$ cat config.mk
export PLATFORM = ihp-sg13g2
export DESIGN_NAME = rpc_wr_phy
export DESIGN_NICKNAME = d
export VERILOG_FILES = /design/src/rtl/rpc_wr_phy.sv
export SDC_FILE = /design/constraint.sdc
export NUM_CORES = 1
export LEC_CHECK = 0
export BUFFER_PORTS_ARGS = -buffer_cell sg13g2_buf_2
export CAP_MARGIN = 30
export CORE_UTILIZATION = 30
export CTS_CLUSTER_DIAMETER = 50
export CTS_CLUSTER_SIZE = 8
export DETAILED_ROUTE_END_ITERATION = 16
export SLEW_MARGIN = 20
export SYNTH_ARGS = -nofsm -noshare
export SYNTH_HDL_FRONTEND = slang
export SYNTH_SLANG_ARGS = --single-unit
export TNS_END_PERCENT = 10
$ cat constraint.sdc
create_clock -name clk_i -period 0.9 [get_ports clk_i]
set_input_delay 0.18 -clock clk_i [delete_from_list [all_inputs] [get_ports clk_i]]
set_output_delay 0.18 -clock clk_i [all_outputs]
set_load 0.1 [all_outputs]
$ cat src/rtl/rpc_wr_phy.sv
// RPC DRAM write PHY: preamble, DQS-strobed data beats, postamble.
// Pad-facing outputs are all registered; data_ready_o decodes state.
module rpc_wr_phy #(
  parameter int PRE_CYC  = 2,
  parameter int POST_CYC = 1,
  parameter int LEN_W    = 6
) (
  input  logic             clk_i,
  input  logic             rst_ni,
  input  logic             start_i,
  input  logic [LEN_W-1:0] len_i,
  input  logic             data_valid_i,
  input  logic [15:0]      data_i,
  output logic             data_ready_o,
  output logic             busy_o,
  output logic             done_o,
  output logic             underrun_o,
  output logic [15:0]      out_db_o,
  output logic             out_dqs_o,
  output logic             out_dqsn_o,
  output logic             oe_db_o,
  output logic             oe_dqs_o,
  output logic             ie_db_o,
  output logic             ie_dqs_o,
  output logic             pd_en_db_o,
  output logic             pd_en_dqs_o
);

  localparam int PW = $clog2(PRE_CYC + 1);
  localparam int QW = $clog2(POST_CYC + 1);

  typedef enum logic [1:0] {
    IDLE, PRE, DATA, POST
  } state_t;

  state_t           state_q, state_d;
  logic [LEN_W-1:0] len_q, len_d;
  logic [LEN_W:0]   cnt_q, cnt_d;
  logic [PW-1:0]    pre_q, pre_d;
  logic [QW-1:0]    post_q, post_d;
  logic [15:0]      db_q, db_d;
  logic             dqs_q, dqs_d;
  logic             dqsn_q;
  logic             oe_q, oe_d;
  logic             busy_q, busy_d;
  logic             done_q, done_d;
  logic             und_q, und_d;
  logic             ie_q;
  logic             pd_q;

  // DATA is entered one cycle before the first beat is visible, since
  // the registered pads lag the accept edge by a cycle.
  always_comb begin
    state_d = state_q;
    len_d   = len_q;
    cnt_d   = cnt_q;
    pre_d   = pre_q;
    post_d  = post_q;
    db_d    = db_q;
    dqs_d   = dqs_q;
    oe_d    = oe_q;
    busy_d  = busy_q;
    done_d  = 1'b0;
    und_d   = und_q;
    unique case (state_q)
      IDLE: begin
        if (start_i) begin
          len_d   = len_i;
          und_d   = 1'b0;
          cnt_d   = '0;
          pre_d   = '0;
          post_d  = '0;
          oe_d    = 1'b1;
          busy_d  = 1'b1;
          db_d    = '0;
          dqs_d   = 1'b0;
          state_d = (PRE_CYC <= 1) ? DATA : PRE;
        end
      end
      PRE: begin
        if (32'(pre_q) + 2 >= PRE_CYC) begin
          state_d = DATA;
        end else begin
          pre_d = pre_q + 1'b1;
        end
      end
      DATA: begin
        if (data_valid_i) begin
          db_d  = data_i;
          dqs_d = ~dqs_q;
          cnt_d = cnt_q + 1'b1;
          if (cnt_q == {1'b0, len_q}) begin
            state_d = POST;
          end
        end else begin
          und_d = 1'b1;
        end
      end
      POST: begin
        if (32'(post_q) >= POST_CYC) begin
          state_d = IDLE;
          done_d  = 1'b1;
          oe_d    = 1'b0;
          busy_d  = 1'b0;
        end else begin
          post_d = post_q + 1'b1;
          db_d   = '0;
          dqs_d  = 1'b0;
        end
      end
    endcase
  end

  always_ff @(posedge clk_i or negedge rst_ni) begin
    if (!rst_ni) begin
      state_q <= IDLE;
      len_q   <= '0;
      cnt_q   <= '0;
      pre_q   <= '0;
      post_q  <= '0;
      db_q    <= '0;
      dqs_q   <= 1'b0;
      dqsn_q  <= 1'b1;
      oe_q    <= 1'b0;
      busy_q  <= 1'b0;
      done_q  <= 1'b0;
      und_q   <= 1'b0;
      ie_q    <= 1'b1;
      pd_q    <= 1'b1;
    end else begin
      state_q <= state_d;
      len_q   <= len_d;
      cnt_q   <= cnt_d;
      pre_q   <= pre_d;
      post_q  <= post_d;
      db_q    <= db_d;
      dqs_q   <= dqs_d;
      dqsn_q  <= ~dqs_d;
      oe_q    <= oe_d;
      busy_q  <= busy_d;
      done_q  <= done_d;
      und_q   <= und_d;
      ie_q    <= ~busy_d;
      pd_q    <= ~oe_d;
    end
  end

  assign data_ready_o = (state_q == DATA);
  assign busy_o       = busy_q;
  assign done_o       = done_q;
  assign underrun_o   = und_q;
  assign out_db_o     = db_q;
  assign out_dqs_o    = dqs_q;
  assign out_dqsn_o   = dqsn_q;
  assign oe_db_o      = oe_q;
  assign oe_dqs_o     = oe_q;
  assign ie_db_o      = ie_q;
  assign ie_dqs_o     = ie_q;
  assign pd_en_db_o   = pd_q;
  assign pd_en_dqs_o  = pd_q;

endmodule

Yosys cells after proc, flatten, opt, wreduce, memory -nomap -nowiden
Cells that the tools add are included.
{"block": "totals", "reg_bits": 42, "latch_bits": 0, "mem_bits_rw": 0, "rom_bits": 0, "in_bits": 26, "output_inout_bits": 28, "elab_cells": 81, "n_memories": 0}
{"block": "op_classes", "addsub": 4, "n_mul": 0, "div_mod_pow": 0, "magnitude_cmp": 2, "eq_ne": 12, "shifts": 0, "mux": 33, "bitwise": 4, "reduce_logical": 12}
{"operator": "2-to-1 mux 16 bit", "n": 3}
{"operator": "case mux 16 bit (3 select lines)", "n": 1}
{"operator": "2-to-1 mux 2 bit", "n": 7}
{"operator": "2-to-1 mux 7 bit", "n": 2}
{"operator": "!= test 2 bit (second input constant)", "n": 7}
{"operator": "case mux 7 bit (2 select lines)", "n": 1}
{"operator": "2-to-1 mux 1 bit", "n": 12}
{"operator": "AND reduction 3 bit", "n": 4}
{"operator": "case mux 1 bit (2 select lines)", "n": 4}
{"operator": "case mux 2 bit (4 select lines)", "n": 1}
{"operator": "adder 7 x 1 -> 7 bit (second input constant)", "n": 1}
{"operator": "== test 7 x 6 -> 1 bit", "n": 1}
{"operator": "nonzero test 2 bit", "n": 3}
{"operator": "AND reduction 5 bit", "n": 1}
{"operator": "== test 2 bit (second input constant)", "n": 2}
{"operator": "NOT 1 bit", "n": 4}
{"operator": "case mux 2 bit (2 select lines)", "n": 1}
{"operator": "AND reduction 4 bit", "n": 1}
{"operator": "adder 2 x 2 -> 3 bit (second input constant)", "n": 1}
{"operator": "greater-or-equal comparator 3 x 2 -> 1 bit (second input constant)", "n": 1}
{"operator": "case mux 1 bit (3 select lines)", "n": 1}
{"operator": "nonzero test 3 bit", "n": 1}
{"operator": "adder 2 x 1 -> 2 bit (second input constant)", "n": 1}
{"operator": "== test 2 x 1 -> 1 bit (second input constant)", "n": 1}
{"operator": "other kinds (5)", "n": 5}

Longest topological paths before layout
Gate-level depths: netlist (run 1).
{"block": "depth", "depth_word": 4, "depth_mapped": 6, "depth_no_buf": 4}

Worst setup path after synthesis (run 1)
No wires, ideal clock.
{"block": "synth_path", "path_kind": "register -> register", "start": "register state_q[1]", "end": "register state_q[0]", "setup_ps": 117, "arrival_time_ps": 1396, "required_ps": 783, "path_slack_ps": -613, "stages_incl_launch_ff": 5, "path_buffers": 0, "synth_period_minus_slack_ps": 1513, "path_cell_list": "dfrbpq_1 nor2b_1 nand2_1 nor4_1 a21o_1"}
{"block": "synth_between", "elab_chain_cells": 3, "elab_cells_between_ends": 11, "classes_between": "eq/ne: 8; mux: 1; reduce/logical: 2"}
{"item": "from (decl)", "line_no": "36", "source": "state_t state_q, state_d;"}
{"item": "from (signal assigned)", "line_no": "131", "source": "state_q <= state_d;"}
{"item": "== test 2 bit (*)"}
{"item": "via data_ready_o", "line_no": "14", "source": "output logic data_ready_o,"}
{"item": "!= test 2 x 1 -> 1 bit (no source line) / != test 2 bit (equally long branches)"}
{"item": "AND reduction 5 bit (no source line)"}
Mark *: on every way through the listed nets, which the timed path passes. The rest lies on a longest branch.
A chain may end at the register's enable or synchronous reset.

Worst setup path in the final report (run 1)
{"block": "layout_path", "start": "register state_q[1]", "end": "output port data_ready_o"}
{"block": "layout_between", "elab_chain_cells": 1}
{"item": "== test 2 bit", "line_no": "148", "source": "assign data_ready_o = (state_q == DATA);"}
{"item": "to (decl)", "line_no": "14"}
No other way between the ends.

==> tab_implementation.tex, run 1 <==
\begin{tabular}{lr}
\hline
Metric & Value \\
\hline
\multicolumn{2}{l}{\textbf{Global route}} \\
\quad Number of antenna violations at the first check in global routing & 0 \\
\quad GRT Residual Overflow & 0 \\
\quad Total GRT Usage & about 4.8\% \\
\quad Pin count of the biggest net entering global routing & 9 \\
\quad Global-route wire length before repair & 9750 um \\
\quad Vias in the first global route & $\sim$1500 \\
\multicolumn{2}{l}{\textbf{Synth}} \\
\quad Summed instance area of the synthesized netlist & around 3200 um2 \\
\quad Area share of the leading cell type in the synthesized netlist & slightly above 60\% \\
\quad Number of instances in the synthesized netlist & 167 \\
\quad Top post-synthesis cells by area & sg13g2\_dfrbpq\_1 (61\%), sg13g2\_nand4\_1 (6.8\%), sg13g2\_o21ai\_1 (5.9\%) \\
\quad Number of synthesis warnings & 1 \\
\quad Share of synthesized cell area in and, or, nand and nor gates & between 10\% and 20\% \\
\quad Post-synthesis compound-gate area fraction & 7.38\% \\
\quad Cell taking the most area after synthesis & sg13g2\_dfrbpq\_1 \\
\quad Post-Synthesis Net Count & approximately 190 \\
\quad Xor/xnor share of the synthesized area & between 5 and 6\% \\
\quad Avg Inst Size Synth & just under 20 um2 \\
\quad Multiplexer share of the synthesized area & 4.00\% \\
\quad Count of state elements after synthesis & 40 \\
\quad Synth Flop Type & sg13g2\_dfrbpq\_1 \\
\quad Sequential area share after synthesis & 60.8\% \\
\quad Number of different library cells in the post-synthesis netlist & 25 \\
\quad Combinational family with the most area after synthesis & simple AND/OR/NAND/NOR gates \\
\multicolumn{2}{l}{\textbf{Power}} \\
\quad Total power of the final layout & 8.15 mW \\
\quad Power per standard cell area & 1950 nW/um2 \\
\quad Largest voltage drop on the vdd net & about 17 mV \\
\quad Static leakage & 414 nW \\
\multicolumn{2}{l}{\textbf{Route}} \\
\quad Overall via count from detail\_route & 1356 \\
\quad Total wire length & just over 6000 um \\
\quad Detailed Route Iter0 Violations & 80 \\
\quad WL Metal4 & approximately 78 um \\
\quad Detail-routed via count per cell & around 5.3 \\
\quad Drt first pass iters & 4 \\
\quad Routed Metal2 length & a little over 3000 um \\
\quad Routed length per placed instance & approximately 24 um \\
\quad Count of unresolved DRC violations after routing & 0 \\
\quad Uppermost metal layer occupied by signal nets & Metal4 \\
\quad Wire length on Metal3 & a little over 3000 um \\
\quad Antenna-violating nets left & 0 \\
\multicolumn{2}{l}{\textbf{Flow run}} \\
\quad MaxCap Viol Count & 0 \\
\multicolumn{2}{l}{\textbf{Worst setup path}} \\
\quad Top cell by count, worst path & sg13g2\_buf\_8 \\
\quad Worst Setup End Kind & output port \\
\quad Data arrival time of the critical path & roughly 0.8 ns \\
\quad Required time worst endpoint & between 0.7 and 0.8 ns \\
\quad Cell at the slowest stage of the critical path & sg13g2\_dfrbpq\_2 \\
\quad Maximum net fanout on the critical path & 4 \\
\quad Classification of the worst setup path & reg -> out \\
\quad Kind of start point of the critical path & flip-flop \\
\quad Cells along the critical path & buf\_8, nor2b\_2, buf\_8, buf\_16 \\
\quad Worst stage delay on the critical path & $\sim$0.21 ns \\
\multicolumn{2}{l}{\textbf{Clock network}} \\
\quad Hold-fix buffer count after cts & 0 \\
\quad Source-to-sink clock delay at the later pin of the worst-skew pair & around 0.23 ns \\
\quad Clock Sink Count & 40 \\
\quad CTS tree & done \\
\quad Number of CTS-inserted buffers & 9 \\
\quad H-tree level count & 3 \\
\quad Buffer type at the clock tree root & sg13g2\_buf\_4 \\
\quad CTS clk-pin slew, worst paths & 0.04 ns \\
\quad Maximum clock insertion buffer count & 2 \\
\multicolumn{2}{l}{\textbf{Die}} \\
\quad Starting density of the core & 30.6\% \\
\quad Area of the die & approximately 19000 um2 \\
\quad Floorplan core area & 10500 um2 \\
\quad DIE HEIGHT & 139 um \\
\quad Die Wd & between 100 and 150 um \\
\quad Number of rows created at floorplan & 27 \\
\quad Number of well-tap cells placed & 0 \\
\quad Number of top-level pins & 54 \\
\multicolumn{2}{l}{\textbf{Place}} \\
\quad Pre-CTS setup slack & -0.116 ns \\
\quad Placed wire-length estimate & around 4800 um \\
\quad Area after detailed placement & roughly 3900 um2 \\
\quad Cell count after placement & approximately 230 \\
\quad Placer congestion estimate & between 0.5 and 0.6 \\
\quad Count of buffers inserted at the top-level ports & 53 \\
\multicolumn{2}{l}{\textbf{Outcome}} \\
\quad Outcome & complete, but fails checks \\
\quad Violations in the final reports & setup timing \\
\multicolumn{2}{l}{\textbf{Cells and area}} \\
\quad Share of post-route cells with drive strength above 1 & $\sim$33\% \\
\quad Relative area change from synthesis to final layout & 29.6\% \\
\quad Fill cell instance count of the final layout & 690 \\
\quad Antenna diode count & 0 \\
\quad Area of combinational cells with multiple inputs & 1030 um2 \\
\quad Sequential cell area & approximately 2000 um2 \\
\quad Number of nets in the layout & $\sim$280 \\
\quad Post-route cell area & approximately 4200 um2 \\
\quad Fin cells & roughly 260 \\
\multicolumn{2}{l}{\textbf{STA}} \\
\quad Final cycle utilization of the critical path & 108\% \\
\quad Max-Slew Margin vs Limit & 91.3\% \\
\quad Least-Margin Pin Slew & about 0.22 ns \\
\quad Pins over their fanout limit & 0 \\
\quad Final setup margin & -0.0713 ns \\
\quad Endpoints failing setup & 17 \\
\quad Tmin final & around 0.97 ns \\
\quad Hold WS & $\sim$0.12 ns \\
\quad Final number of max-transition violations & 0 \\
\quad Count of endpoints failing hold in the final timing report & 0 \\
\quad Fmax & 1030 MHz \\
\quad Clock Skew & roughly 0.0059 ns \\
\quad RSZ-0062 raised after global routing & yes \\
\multicolumn{2}{l}{\textbf{Min path}} \\
\quad Type of the worst min-delay path & in -> reg \\
\hline
\end{tabular}
## area by class of cell
class | instances | share of cell area, %
flip-flops and latches | 40 | 47.0
multi-input cells | 91 | 24.6
repair buffers | 85 | 20.9
clock buffers | 16 | 4.35
inverters | 24 | 3.13
## metal layers
layer	vias up	GRT usage, %
Metal3	11	7.85
Metal2	580	11.7
Metal4	0	0
Metal5	-	0
Metal1	765	-
## kinds of logic after synthesis
| group | after synthesis |
|---|---|
| compound gates | 25 |
| xor+xnor | 12 |
| buf+inv | 36 |
| flops | 40 |
| mux | 7 |
| simple gates | 47 |
## cells in the mapped netlist (2+ instances only)
cell	count
sg13g2_nand4_1	20
sg13g2_dfrbpq_1	40
sg13g2_o21ai_1	21
sg13g2_a21o_1	3
sg13g2_nor2b_1	3
sg13g2_nand2b_1	2
sg13g2_nand2_1	3
sg13g2_buf_8	2
sg13g2_nor4_1	2
sg13g2_and3_1	2
sg13g2_xor2_1	10
sg13g2_nor2_1	7
sg13g2_nand3_1	4
sg13g2_inv_1	24
sg13g2_mux2_1	6
sg13g2_xnor2_1	2
sg13g2_buf_2	2
sg13g2_buf_1	7
## flip-flops by register name, summed over array words and instances, names as in the netlist
signal and count:
done_o 1, out_dqsn_o 1, len_q 6, state_q 2
out_dqs_o 1, out_db_o 16, oe_db_o 1, cnt_q 7
post_q 1, underrun_o 1, busy_o 1, ie_db_o 1
pd_en_db_o 1
## power breakdown
part	switching (mW)	internal, mW
clock	0.407	0.453
combinational	2.60	1.05
sequential	0.258	3.38
## stage by stage
step	util, %	TNS, ns
after floorplan	-	-0.529
after global placement	36.8	-0.484
after detailed placement	36.8	-1.50
after CTS	39.3	-0.787
after global routing	39.6	-2.16
final	39.6	-0.347
## timing repair
item / in CTS / in global routing
setup buffers: 6 / 1
endpoints found under the setup margin: 19 / 36
resized for setup: 4 / 6
hold endpoints to repair: 0 / 0
pin swaps: 3 / 5
## cells in the final DEF (no fill, tap or decap), types with 2 or more instances in the layout
master           count
sg13g2_buf_2        58
sg13g2_dfrbpq_1     39
sg13g2_buf_1        25
sg13g2_inv_1        24
sg13g2_o21ai_1      21
sg13g2_nand4_1      20
sg13g2_buf_4        11
sg13g2_xor2_1       10
sg13g2_mux2_1        6
sg13g2_nor2_1        6
sg13g2_buf_8         6
sg13g2_nand3_1       4
sg13g2_a21o_1        3
sg13g2_nor2_2        2
sg13g2_nand2_1       2
sg13g2_nand2_2       2
sg13g2_and3_1        2
sg13g2_xnor2_1       2
sg13g2_nor2b_1       2
## path summary, 6_finish.rpt
kind | start | endpoint | slack, ns | cells after the start
setup reg to reg | state_q[1] | out_db_o[7] | -0.04 | 5
min in group asynchronous | rst_ni | len_q[4] | 0.20 | 1
max in group asynchronous | rst_ni | out_db_o[0] | 0.42 | 3
hold reg to reg | out_db_o[13] | out_db_o[13] | 0.30 | 2
hold / removal | data_i[5] | out_db_o[5] | 0.12 | 3
setup / recovery | state_q[1] | data_ready_o | -0.07 | 4
## worst max-delay path, delay by kind of cell, from the launching register on
kind / cells / cell delay (ns)
buffers and inverters: 3 / 0.25
DFF: 1 / 0.21
and+or+nand+nor: 1 / 0.11
No activity file was read; power rests on OpenSTA's default activity.
==> run 2: changes to the inputs <==
--- a/config.mk
+++ b/config.mk
@@ -7,10 +7,11 @@
 export LEC_CHECK = 0
 export BUFFER_PORTS_ARGS = -buffer_cell sg13g2_buf_2
 export CAP_MARGIN = 30
-export CORE_UTILIZATION = 30
+export CORE_UTILIZATION = 47
 export CTS_CLUSTER_DIAMETER = 50
 export CTS_CLUSTER_SIZE = 8
 export DETAILED_ROUTE_END_ITERATION = 16
+export PLACE_DENSITY = 0.77
 export SLEW_MARGIN = 20
 export SYNTH_ARGS = -nofsm -noshare
 export SYNTH_HDL_FRONTEND = slang
==> run 2 against run 1 <==
Compared with the run above: the run still ends with setup timing unresolved; sequential share of layout area about the same; hold slack worse by 0.0016 ns; final cell count up 1.2%; fmax down 1.6%; wire length down 2.7%; core utilization grew 24 points; global-route usage grew 1.6 points; sequential power about the same.
==> tab_implementation.tex, run 2 (synthesis gave the netlist of run 1 again) <==
\begin{tabular}{lr}
\hline
Metric & Value \\
\hline
\multicolumn{2}{l}{\textbf{Outcome}} \\
\quad Outcome & complete, but fails checks (unchanged) \\
\quad Violations in the final reports & setup timing (unchanged) \\
\multicolumn{2}{l}{\textbf{Die}} \\
\quad Number of top-level pins & 54 (unchanged) \\
\quad Starting density of the core & 49.4\% (was 30.6\%) \\
\quad Die Wd & 118 um (was 139 um) \\
\quad Floorplan core area & 6520 um2 (was 10500 um2) \\
\quad Number of well-tap cells placed & 0 (unchanged) \\
\quad Number of rows created at floorplan & 21 (was 27) \\
\quad Area of the die & 13900 um2 (was 19200 um2) \\
\quad DIE HEIGHT & 118 um (was 139 um) \\
\multicolumn{2}{l}{\textbf{Worst setup path}} \\
\quad Data arrival time of the critical path & 1.08 ns (was 0.79 ns) \\
\quad Buffering stage count on the worst path with inverters included & 2 (was 3) \\
\quad Worst stage delay on the critical path & 0.20 ns (was 0.21 ns) \\
\quad Required time worst endpoint & 0.99 ns (was 0.72 ns) \\
\quad Kind of start point of the critical path & flip-flop (unchanged) \\
\quad Worst Setup End Kind & flip-flop (was output port) \\
\quad Cells along the critical path & buf\_1, mux2\_2, nand2\_2, o21ai\_1, buf\_4, o21ai\_1 (was buf\_8, nor2b\_2, buf\_8, buf\_16) \\
\quad Top cell by count, worst path & sg13g2\_o21ai\_1 (was sg13g2\_buf\_8) \\
\quad Worst r2r src & state\_q[1] (unchanged) \\
\quad Crit-path leading delay family & buffers and inverters (unchanged) \\
\quad Maximum net fanout on the critical path & 8 (was 4) \\
\quad Classification of the worst setup path & reg -> reg (was reg -> out) \\
\quad Launch point of the worst path & state\_q[1] (unchanged) \\
\quad Cell at the slowest stage of the critical path & sg13g2\_dfrbpq\_2 (unchanged) \\
\multicolumn{2}{l}{\textbf{Place}} \\
\quad Placed wire-length estimate & 4700 um (was 4790 um) \\
\quad Count of buffers inserted at the top-level ports & 53 (unchanged) \\
\quad Area after detailed placement & 3910 um2 (was 3880 um2) \\
\quad Pre-CTS setup slack & 0.00347 ns (was -0.116 ns) \\
\quad Placer congestion estimate & 0.477 (was 0.502) \\
\quad Cell count after placement & 237 (was 233) \\
\multicolumn{2}{l}{\textbf{Clock network}} \\
\quad H-tree level count & 3 (unchanged) \\
\quad Source-to-sink clock delay at the later pin of the worst-skew pair & 0.23 ns (about the same) \\
\quad CTS clk-pin slew, worst paths & 0.04 ns (about the same) \\
\quad CTS tree & done (unchanged) \\
\quad Number of CTS-inserted buffers & 9 (unchanged) \\
\quad Maximum clock insertion buffer count & 2 (unchanged) \\
\quad Buffer type at the clock tree root & sg13g2\_buf\_4 (unchanged) \\
\quad Clock Sink Count & 40 (unchanged) \\
\multicolumn{2}{l}{\textbf{STA}} \\
\quad Max-Slew Margin vs Limit & 91.0\% (was 91.3\%) \\
\quad RSZ-0062 raised after global routing & yes (unchanged) \\
\quad Final cycle utilization of the critical path & 110\% (was 108\%) \\
\quad Least-Margin Pin Slew & 0.226 ns (was 0.218 ns) \\
\quad Final number of max-transition violations & 0 (unchanged) \\
\quad Count of endpoints failing hold in the final timing report & 0 (unchanged) \\
\quad Final setup margin & -0.0873 ns (was -0.0713 ns) \\
\quad Clock Skew & 0.00389 ns (was 0.00593 ns) \\
\quad Endpoints failing setup & 31 (was 17) \\
\quad Pins over their fanout limit & 0 (unchanged) \\
\quad Tmin final & 0.987 ns (was 0.971 ns) \\
\quad Fmax & 1010 MHz (was 1030 MHz) \\
\multicolumn{2}{l}{\textbf{Cells and area}} \\
\quad Relative area change from synthesis to final layout & 29.5\% (was 29.6\%) \\
\quad Post-route cell area & 4170 um2 (about the same) \\
\quad Share of post-route cells with drive strength above 1 & 32.0\% (was 33.2\%) \\
\quad Most frequent cells in the layout & sg13g2\_buf\_2 (59), sg13g2\_dfrbpq\_1 (39), sg13g2\_buf\_1 (28), sg13g2\_inv\_1 (24), sg13g2\_o21ai\_1 (21) (was sg13g2\_buf\_2 (58), sg13g2\_dfrbpq\_1 (39), sg13g2\_buf\_1 (25), sg13g2\_inv\_1 (24), sg13g2\_o21ai\_1 (21)) \\
\quad Antenna diode count & 0 (unchanged) \\
\quad Area of combinational cells with multiple inputs & 1020 um2 (was 1030 um2) \\
\quad Fill cell instance count of the final layout & 317 (was 690) \\
\quad Sequential cell area & 1960 um2 (unchanged) \\
\quad Fin cells & 259 (was 256) \\
\quad Max reg flops & 16 (unchanged) \\
\quad Number of nets in the layout & 280 (was 277) \\
\quad Most common library cell in the layout ignoring fill and taps & sg13g2\_buf\_2 (unchanged) \\
\multicolumn{2}{l}{\textbf{Route}} \\
\quad WL Metal4 & 200 um (was 78 um) \\
\quad Wire length on Metal3 & 2710 um (was 3040 um) \\
\quad Detailed Route Iter0 Violations & 103 (was 80) \\
\quad Antenna-violating nets left & 0 (unchanged) \\
\quad Detail-routed via count per cell & 5.44 (was 5.30) \\
\quad Count of unresolved DRC violations after routing & 0 (unchanged) \\
\quad Drt first pass iters & 4 (unchanged) \\
\quad Overall via count from detail\_route & 1409 (was 1356) \\
\quad Routed Metal2 length & 3140 um (was 3100 um) \\
\quad Routed length per placed instance & 23.3 um (was 24.3 um) \\
\quad Total wire length & 6050 um (was 6210 um) \\
\multicolumn{2}{l}{\textbf{Global route}} \\
\quad GRT Residual Overflow & 0 (unchanged) \\
\quad Pin count of the biggest net entering global routing & 9 (unchanged) \\
\quad Number of antenna violations at the first check in global routing & 0 (unchanged) \\
\quad Global-route wire length before repair & 9510 um (was 9750 um) \\
\quad Vias in the first global route & 1479 (was 1503) \\
\quad Total GRT Usage & 6.35\% (was 4.77\%) \\
\multicolumn{2}{l}{\textbf{Min path}} \\
\quad Min-Delay Startpoint & data\_i[6] (was data\_i[5]) \\
\quad Type of the worst min-delay path & in -> reg (unchanged) \\
\multicolumn{2}{l}{\textbf{Power}} \\
\quad Total power of the final layout & 8.16 mW (was 8.15 mW) \\
\quad Largest voltage drop on the vdd net & 8.76 mV (was 16.6 mV) \\
\quad Static leakage & 176 nW (was 414 nW) \\
\quad Power per standard cell area & 1960 nW/um2 (was 1950 nW/um2) \\
\multicolumn{2}{l}{\textbf{Flow run}} \\
\quad MaxCap Viol Count & 0 (unchanged) \\
\hline
\end{tabular}
-- run 2: changes by cell type in the layout (fill, tap and decap cells not counted) --
cell and delta:
sg13g2_buf_1 +3, sg13g2_buf_2 +1, sg13g2_buf_8 -1, sg13g2_nand2b_1 +1
sg13g2_nand2b_2 -1, sg13g2_nor2_1 +1, sg13g2_nor2_2 -1
-- run 2: worst paths after layout --
kind,to,slack (ns),cells after the start
setup / recovery,out_db_o[12],-0.09,6
hold / removal,out_db_o[6],0.12,3
setup reg to reg,out_db_o[12],-0.09,6
hold reg to reg,out_db_o[2],0.30,2
max in group asynchronous,out_db_o[8],0.40,2
min in group asynchronous,ie_db_o,0.21,1
-- run 2: layout make-up --
class                      instances  area share, %
clock buffer                      16           4.35
sequential                        40           47.0
timing repair buffer              88           21.1
multi-input combinational         91           24.4
inverter                          24           3.13
-- run 2: where the power goes --
| group | total, mW | internal [mW] | switching, mW |
|---|---|---|---|
| Clock | 0.852 | 0.453 | 0.399 |
| Sequential | 3.64 | 3.38 | 0.263 |
| Combinational | 3.67 | 1.07 | 2.60 |
-- run 2: what timing repair did --
action                                  4_1_cts  5_1_grt
pin swaps                                     3        4
hold buffers                                  0        0
resized for setup                             5        1
endpoints found under the setup margin        1       38
setup buffers                                 5        1
-- run 2: worst register-to-register path, stage delays in order (launching register included) --
cell and delay [ns]:
sg13g2_dfrbpq_2 0.20, sg13g2_buf_1 0.08, sg13g2_mux2_2 0.20, sg13g2_nand2_2 0.04, sg13g2_o21ai_1 0.10, sg13g2_buf_4 0.13
sg13g2_o21ai_1 0.10
-- run 2: through the flow --
stage          hold slack, ns  TNS, ns  utilization [%]
6_report                0.119    -1.42             64.0
5_1_grt                 0.104    -3.46             64.0
4_1_cts                 0.107   -0.922             63.9
3_5_place_dp            0.290        0             60.0
3_3_place_gp            0.287        0             60.0
2_1_floorplan           0.277   -0.529                -
-- run 2: per-layer routing --
metal,track usage (%),up-vias,share of wire (%)
Metal1,-,772,-
Metal2,16.0,599,52
Metal3,10.2,38,45
Metal4,0,0,3.3
Metal5,0,-,0
==> run 3: changes to the inputs <==
--- a/config.mk
+++ b/config.mk
@@ -11,6 +11,7 @@
 export CTS_CLUSTER_DIAMETER = 50
 export CTS_CLUSTER_SIZE = 8
 export DETAILED_ROUTE_END_ITERATION = 16
+export HOLD_SLACK_MARGIN = 0.15
 export PLACE_DENSITY = 0.77
 export SLEW_MARGIN = 20
 export SYNTH_ARGS = -nofsm -noshare
==> run 3 against run 2 <==
Compared with the run above: the run still ends with setup timing unresolved; via count increased by 10%; die area unchanged; wire length increased by 16%; non-clock buffer count increased by 22; critical path type unchanged.
==> tab_implementation.tex, run 3 (synthesis gave the netlist of run 1 again) <==
\begin{tabular}{lr}
\hline
Metric & Value \\
\hline
\multicolumn{2}{l}{\textbf{Cells and area}} \\
\quad Max reg flops & 16 (unchanged) \\
\quad Share of post-route cells with drive strength above 1 & 30.2\% (was 32.0\%) \\
\quad Fin cells & 281 (was 259) \\
\quad Antenna diode count & 0 (unchanged) \\
\quad Most common library cell in the layout ignoring fill and taps & sg13g2\_buf\_2 (unchanged) \\
\quad Fraction of the core area covered by cells at the end of the flow & 69.7\% (was 64.0\%) \\
\quad Fill cell instance count of the final layout & 286 (was 317) \\
\quad Number of nets in the layout & 302 (was 280) \\
\quad Most frequent cells in the layout & sg13g2\_buf\_2 (60), sg13g2\_dfrbpq\_1 (39), sg13g2\_buf\_1 (26), sg13g2\_inv\_1 (24), sg13g2\_dlygate4sd3\_1 (22) (was sg13g2\_buf\_2 (59), sg13g2\_dfrbpq\_1 (39), sg13g2\_buf\_1 (28), sg13g2\_inv\_1 (24), sg13g2\_o21ai\_1 (21)) \\
\quad Relative area change from synthesis to final layout & 41.0\% (was 29.5\%) \\
\multicolumn{2}{l}{\textbf{Route}} \\
\quad Wire length on Metal3 & 2840 um (was 2710 um) \\
\quad WL Metal4 & 195 um (was 200 um) \\
\quad Antenna-violating nets left & 0 (unchanged) \\
\quad Count of unresolved DRC violations after routing & 0 (unchanged) \\
\quad Overall via count from detail\_route & 1553 (was 1409) \\
\quad Total wire length & 6990 um (was 6050 um) \\
\quad Routed length per placed instance & 24.9 um (was 23.3 um) \\
\quad Detail-routed via count per cell & 5.53 (was 5.44) \\
\quad Drt first pass iters & 4 (unchanged) \\
\quad Routed Metal2 length & 3960 um (was 3140 um) \\
\quad Detailed Route Iter0 Violations & 95 (was 103) \\
\multicolumn{2}{l}{\textbf{Power}} \\
\quad Power per standard cell area & 1830 nW/um2 (was 1960 nW/um2) \\
\quad Largest voltage drop on the vdd net & 10.2 mV (was 8.76 mV) \\
\quad Static leakage & 162 nW (was 176 nW) \\
\multicolumn{2}{l}{\textbf{Worst setup path}} \\
\quad Worst Setup End Kind & flip-flop (unchanged) \\
\quad Data arrival time of the critical path & 1.11 ns (was 1.08 ns) \\
\quad Maximum net fanout on the critical path & 8 (unchanged) \\
\quad Kind of start point of the critical path & flip-flop (unchanged) \\
\quad Classification of the worst setup path & reg -> reg (unchanged) \\
\quad Required time worst endpoint & 0.99 ns (about the same) \\
\multicolumn{2}{l}{\textbf{Clock network}} \\
\quad Maximum clock insertion buffer count & 2 (unchanged) \\
\quad CTS clk-pin slew, worst paths & 0.04 ns (about the same) \\
\quad Source-to-sink clock delay at the later pin of the worst-skew pair & 0.23 ns (about the same) \\
\quad Clock Sink Count & 40 (unchanged) \\
\quad CTS tree & done (unchanged) \\
\quad H-tree level count & 3 (unchanged) \\
\quad Number of CTS-inserted buffers & 9 (unchanged) \\
\quad Buffer type at the clock tree root & sg13g2\_buf\_4 (unchanged) \\
\multicolumn{2}{l}{\textbf{Die}} \\
\quad Area of the die & 13900 um2 (unchanged) \\
\quad Floorplan core area & 6520 um2 (unchanged) \\
\quad Number of well-tap cells placed & 0 (unchanged) \\
\quad Die Wd & 118 um (unchanged) \\
\quad Number of rows created at floorplan & 21 (unchanged) \\
\quad Number of top-level pins & 54 (unchanged) \\
\quad Starting density of the core & 49.4\% (unchanged) \\
\quad DIE HEIGHT & 118 um (unchanged) \\
\multicolumn{2}{l}{\textbf{Global route}} \\
\quad Pin count of the biggest net entering global routing & 9 (unchanged) \\
\quad Vias in the first global route & 1576 (was 1479) \\
\quad Global-route wire length before repair & 10800 um (was 9510 um) \\
\quad Number of antenna violations at the first check in global routing & 0 (unchanged) \\
\quad Total GRT Usage & 7.25\% (was 6.35\%) \\
\quad GRT Residual Overflow & 0 (unchanged) \\
\multicolumn{2}{l}{\textbf{STA}} \\
\quad Tmin final & 1.02 ns (was 0.987 ns) \\
\quad Endpoints failing setup & 31 (unchanged) \\
\quad Final cycle utilization of the critical path & 113\% (was 110\%) \\
\quad Least-Margin Pin Slew & 0.234 ns (was 0.226 ns) \\
\quad Max-Slew Margin vs Limit & 90.7\% (was 91.0\%) \\
\quad Fmax & 982 MHz (was 1010 MHz) \\
\quad Count of endpoints failing hold in the final timing report & 0 (unchanged) \\
\quad RSZ-0062 raised after global routing & yes (unchanged) \\
\quad Clock Skew & 0.00319 ns (was 0.00389 ns) \\
\quad Pins over their fanout limit & 0 (unchanged) \\
\quad Final number of max-transition violations & 0 (unchanged) \\
\quad Final setup margin & -0.119 ns (was -0.0873 ns) \\
\quad Setup TNS & -1.53 ns (was -1.42 ns) \\
\multicolumn{2}{l}{\textbf{Min path}} \\
\quad Type of the worst min-delay path & in -> async (was in -> reg) \\
\multicolumn{2}{l}{\textbf{Outcome}} \\
\quad Violations in the final reports & setup timing (unchanged) \\
\quad Outcome & complete, but fails checks (unchanged) \\
\multicolumn{2}{l}{\textbf{Place}} \\
\quad Count of buffers inserted at the top-level ports & 53 (unchanged) \\
\quad Placed wire-length estimate & 4700 um (unchanged) \\
\quad Pre-CTS setup slack & 0.00347 ns (unchanged) \\
\quad Cell count after placement & 237 (unchanged) \\
\quad Placer congestion estimate & 0.477 (unchanged) \\
\multicolumn{2}{l}{\textbf{Flow run}} \\
\quad MaxCap Viol Count & 0 (unchanged) \\
\hline
\end{tabular}
==> run 3: timing repair <==
item / in CTS / in global routing
pin swaps: 3 / 5
endpoints found under the hold margin: 22 / 0
hold buffers: 22 / 0
setup endpoints to repair: 1 / 38
resized for setup: 5 / 4
setup buffers: 5 / 1
==> run 3: routing by layer <==
layer	up-vias	share of wire, %	track usage [%]
Metal1	817	-	-
Metal2	697	57	19.4
Metal4	0	2.8	0
Metal5	-	0	0
Metal3	39	41	10.7
==> run 3: report_power, final <==
group / switching [mW] / internal (mW) / total [mW]
Sequential: 0.275 / 3.38 / 3.65
Clock: 0.413 / 0.454 / 0.866
Combinational: 2.65 / 1.13 / 3.78
==> run 3: stage by stage <==
step,power (mW),hold slack (ns),cell area (um2)
2_1_floorplan,6.37,0.277,3240
3_3_place_gp,7.18,0.287,3910
3_5_place_dp,7.23,0.290,3910
4_1_cts,8.25,0.206,4520
5_1_grt,8.64,0.195,4540
6_report,8.30,0.212,4540
==> run 3: area by class of cell <==
| cell class | instances | area [um2] | area share (%) |
|---|---|---|---|
| sequential | 40 | 1960 | 43.2 |
| timing repair buffer | 110 | 1250 | 27.5 |
| multi-input combinational | 91 | 1020 | 22.4 |
| clock buffer | 16 | 181 | 4.00 |
| inverter | 24 | 131 | 2.88 |
==> run 3: path summary, 6_finish.rpt <==
kind / from / end / slack [ns] / cells past startpoint
hold reg to reg: underrun_o / underrun_o / 0.30 / 2
max in group asynchronous: rst_ni / cnt_q[1] / 0.38 / 2
setup reg to reg: state_q[1] / out_db_o[5] / -0.12 / 6
hold / removal: rst_ni / ie_db_o / 0.21 / 1
setup / recovery: state_q[1] / out_db_o[5] / -0.12 / 6
min in group clk_i: start_i / post_q / 0.25 / 4
==> run 3: critical path, cell delays in order (launching register included) <==
cell	delay, ns
sg13g2_dfrbpq_2	0.21
sg13g2_buf_2	0.08
sg13g2_mux2_2	0.19
sg13g2_nand2_2	0.04
sg13g2_o21ai_1	0.10
sg13g2_buf_4	0.13
sg13g2_o21ai_1	0.12
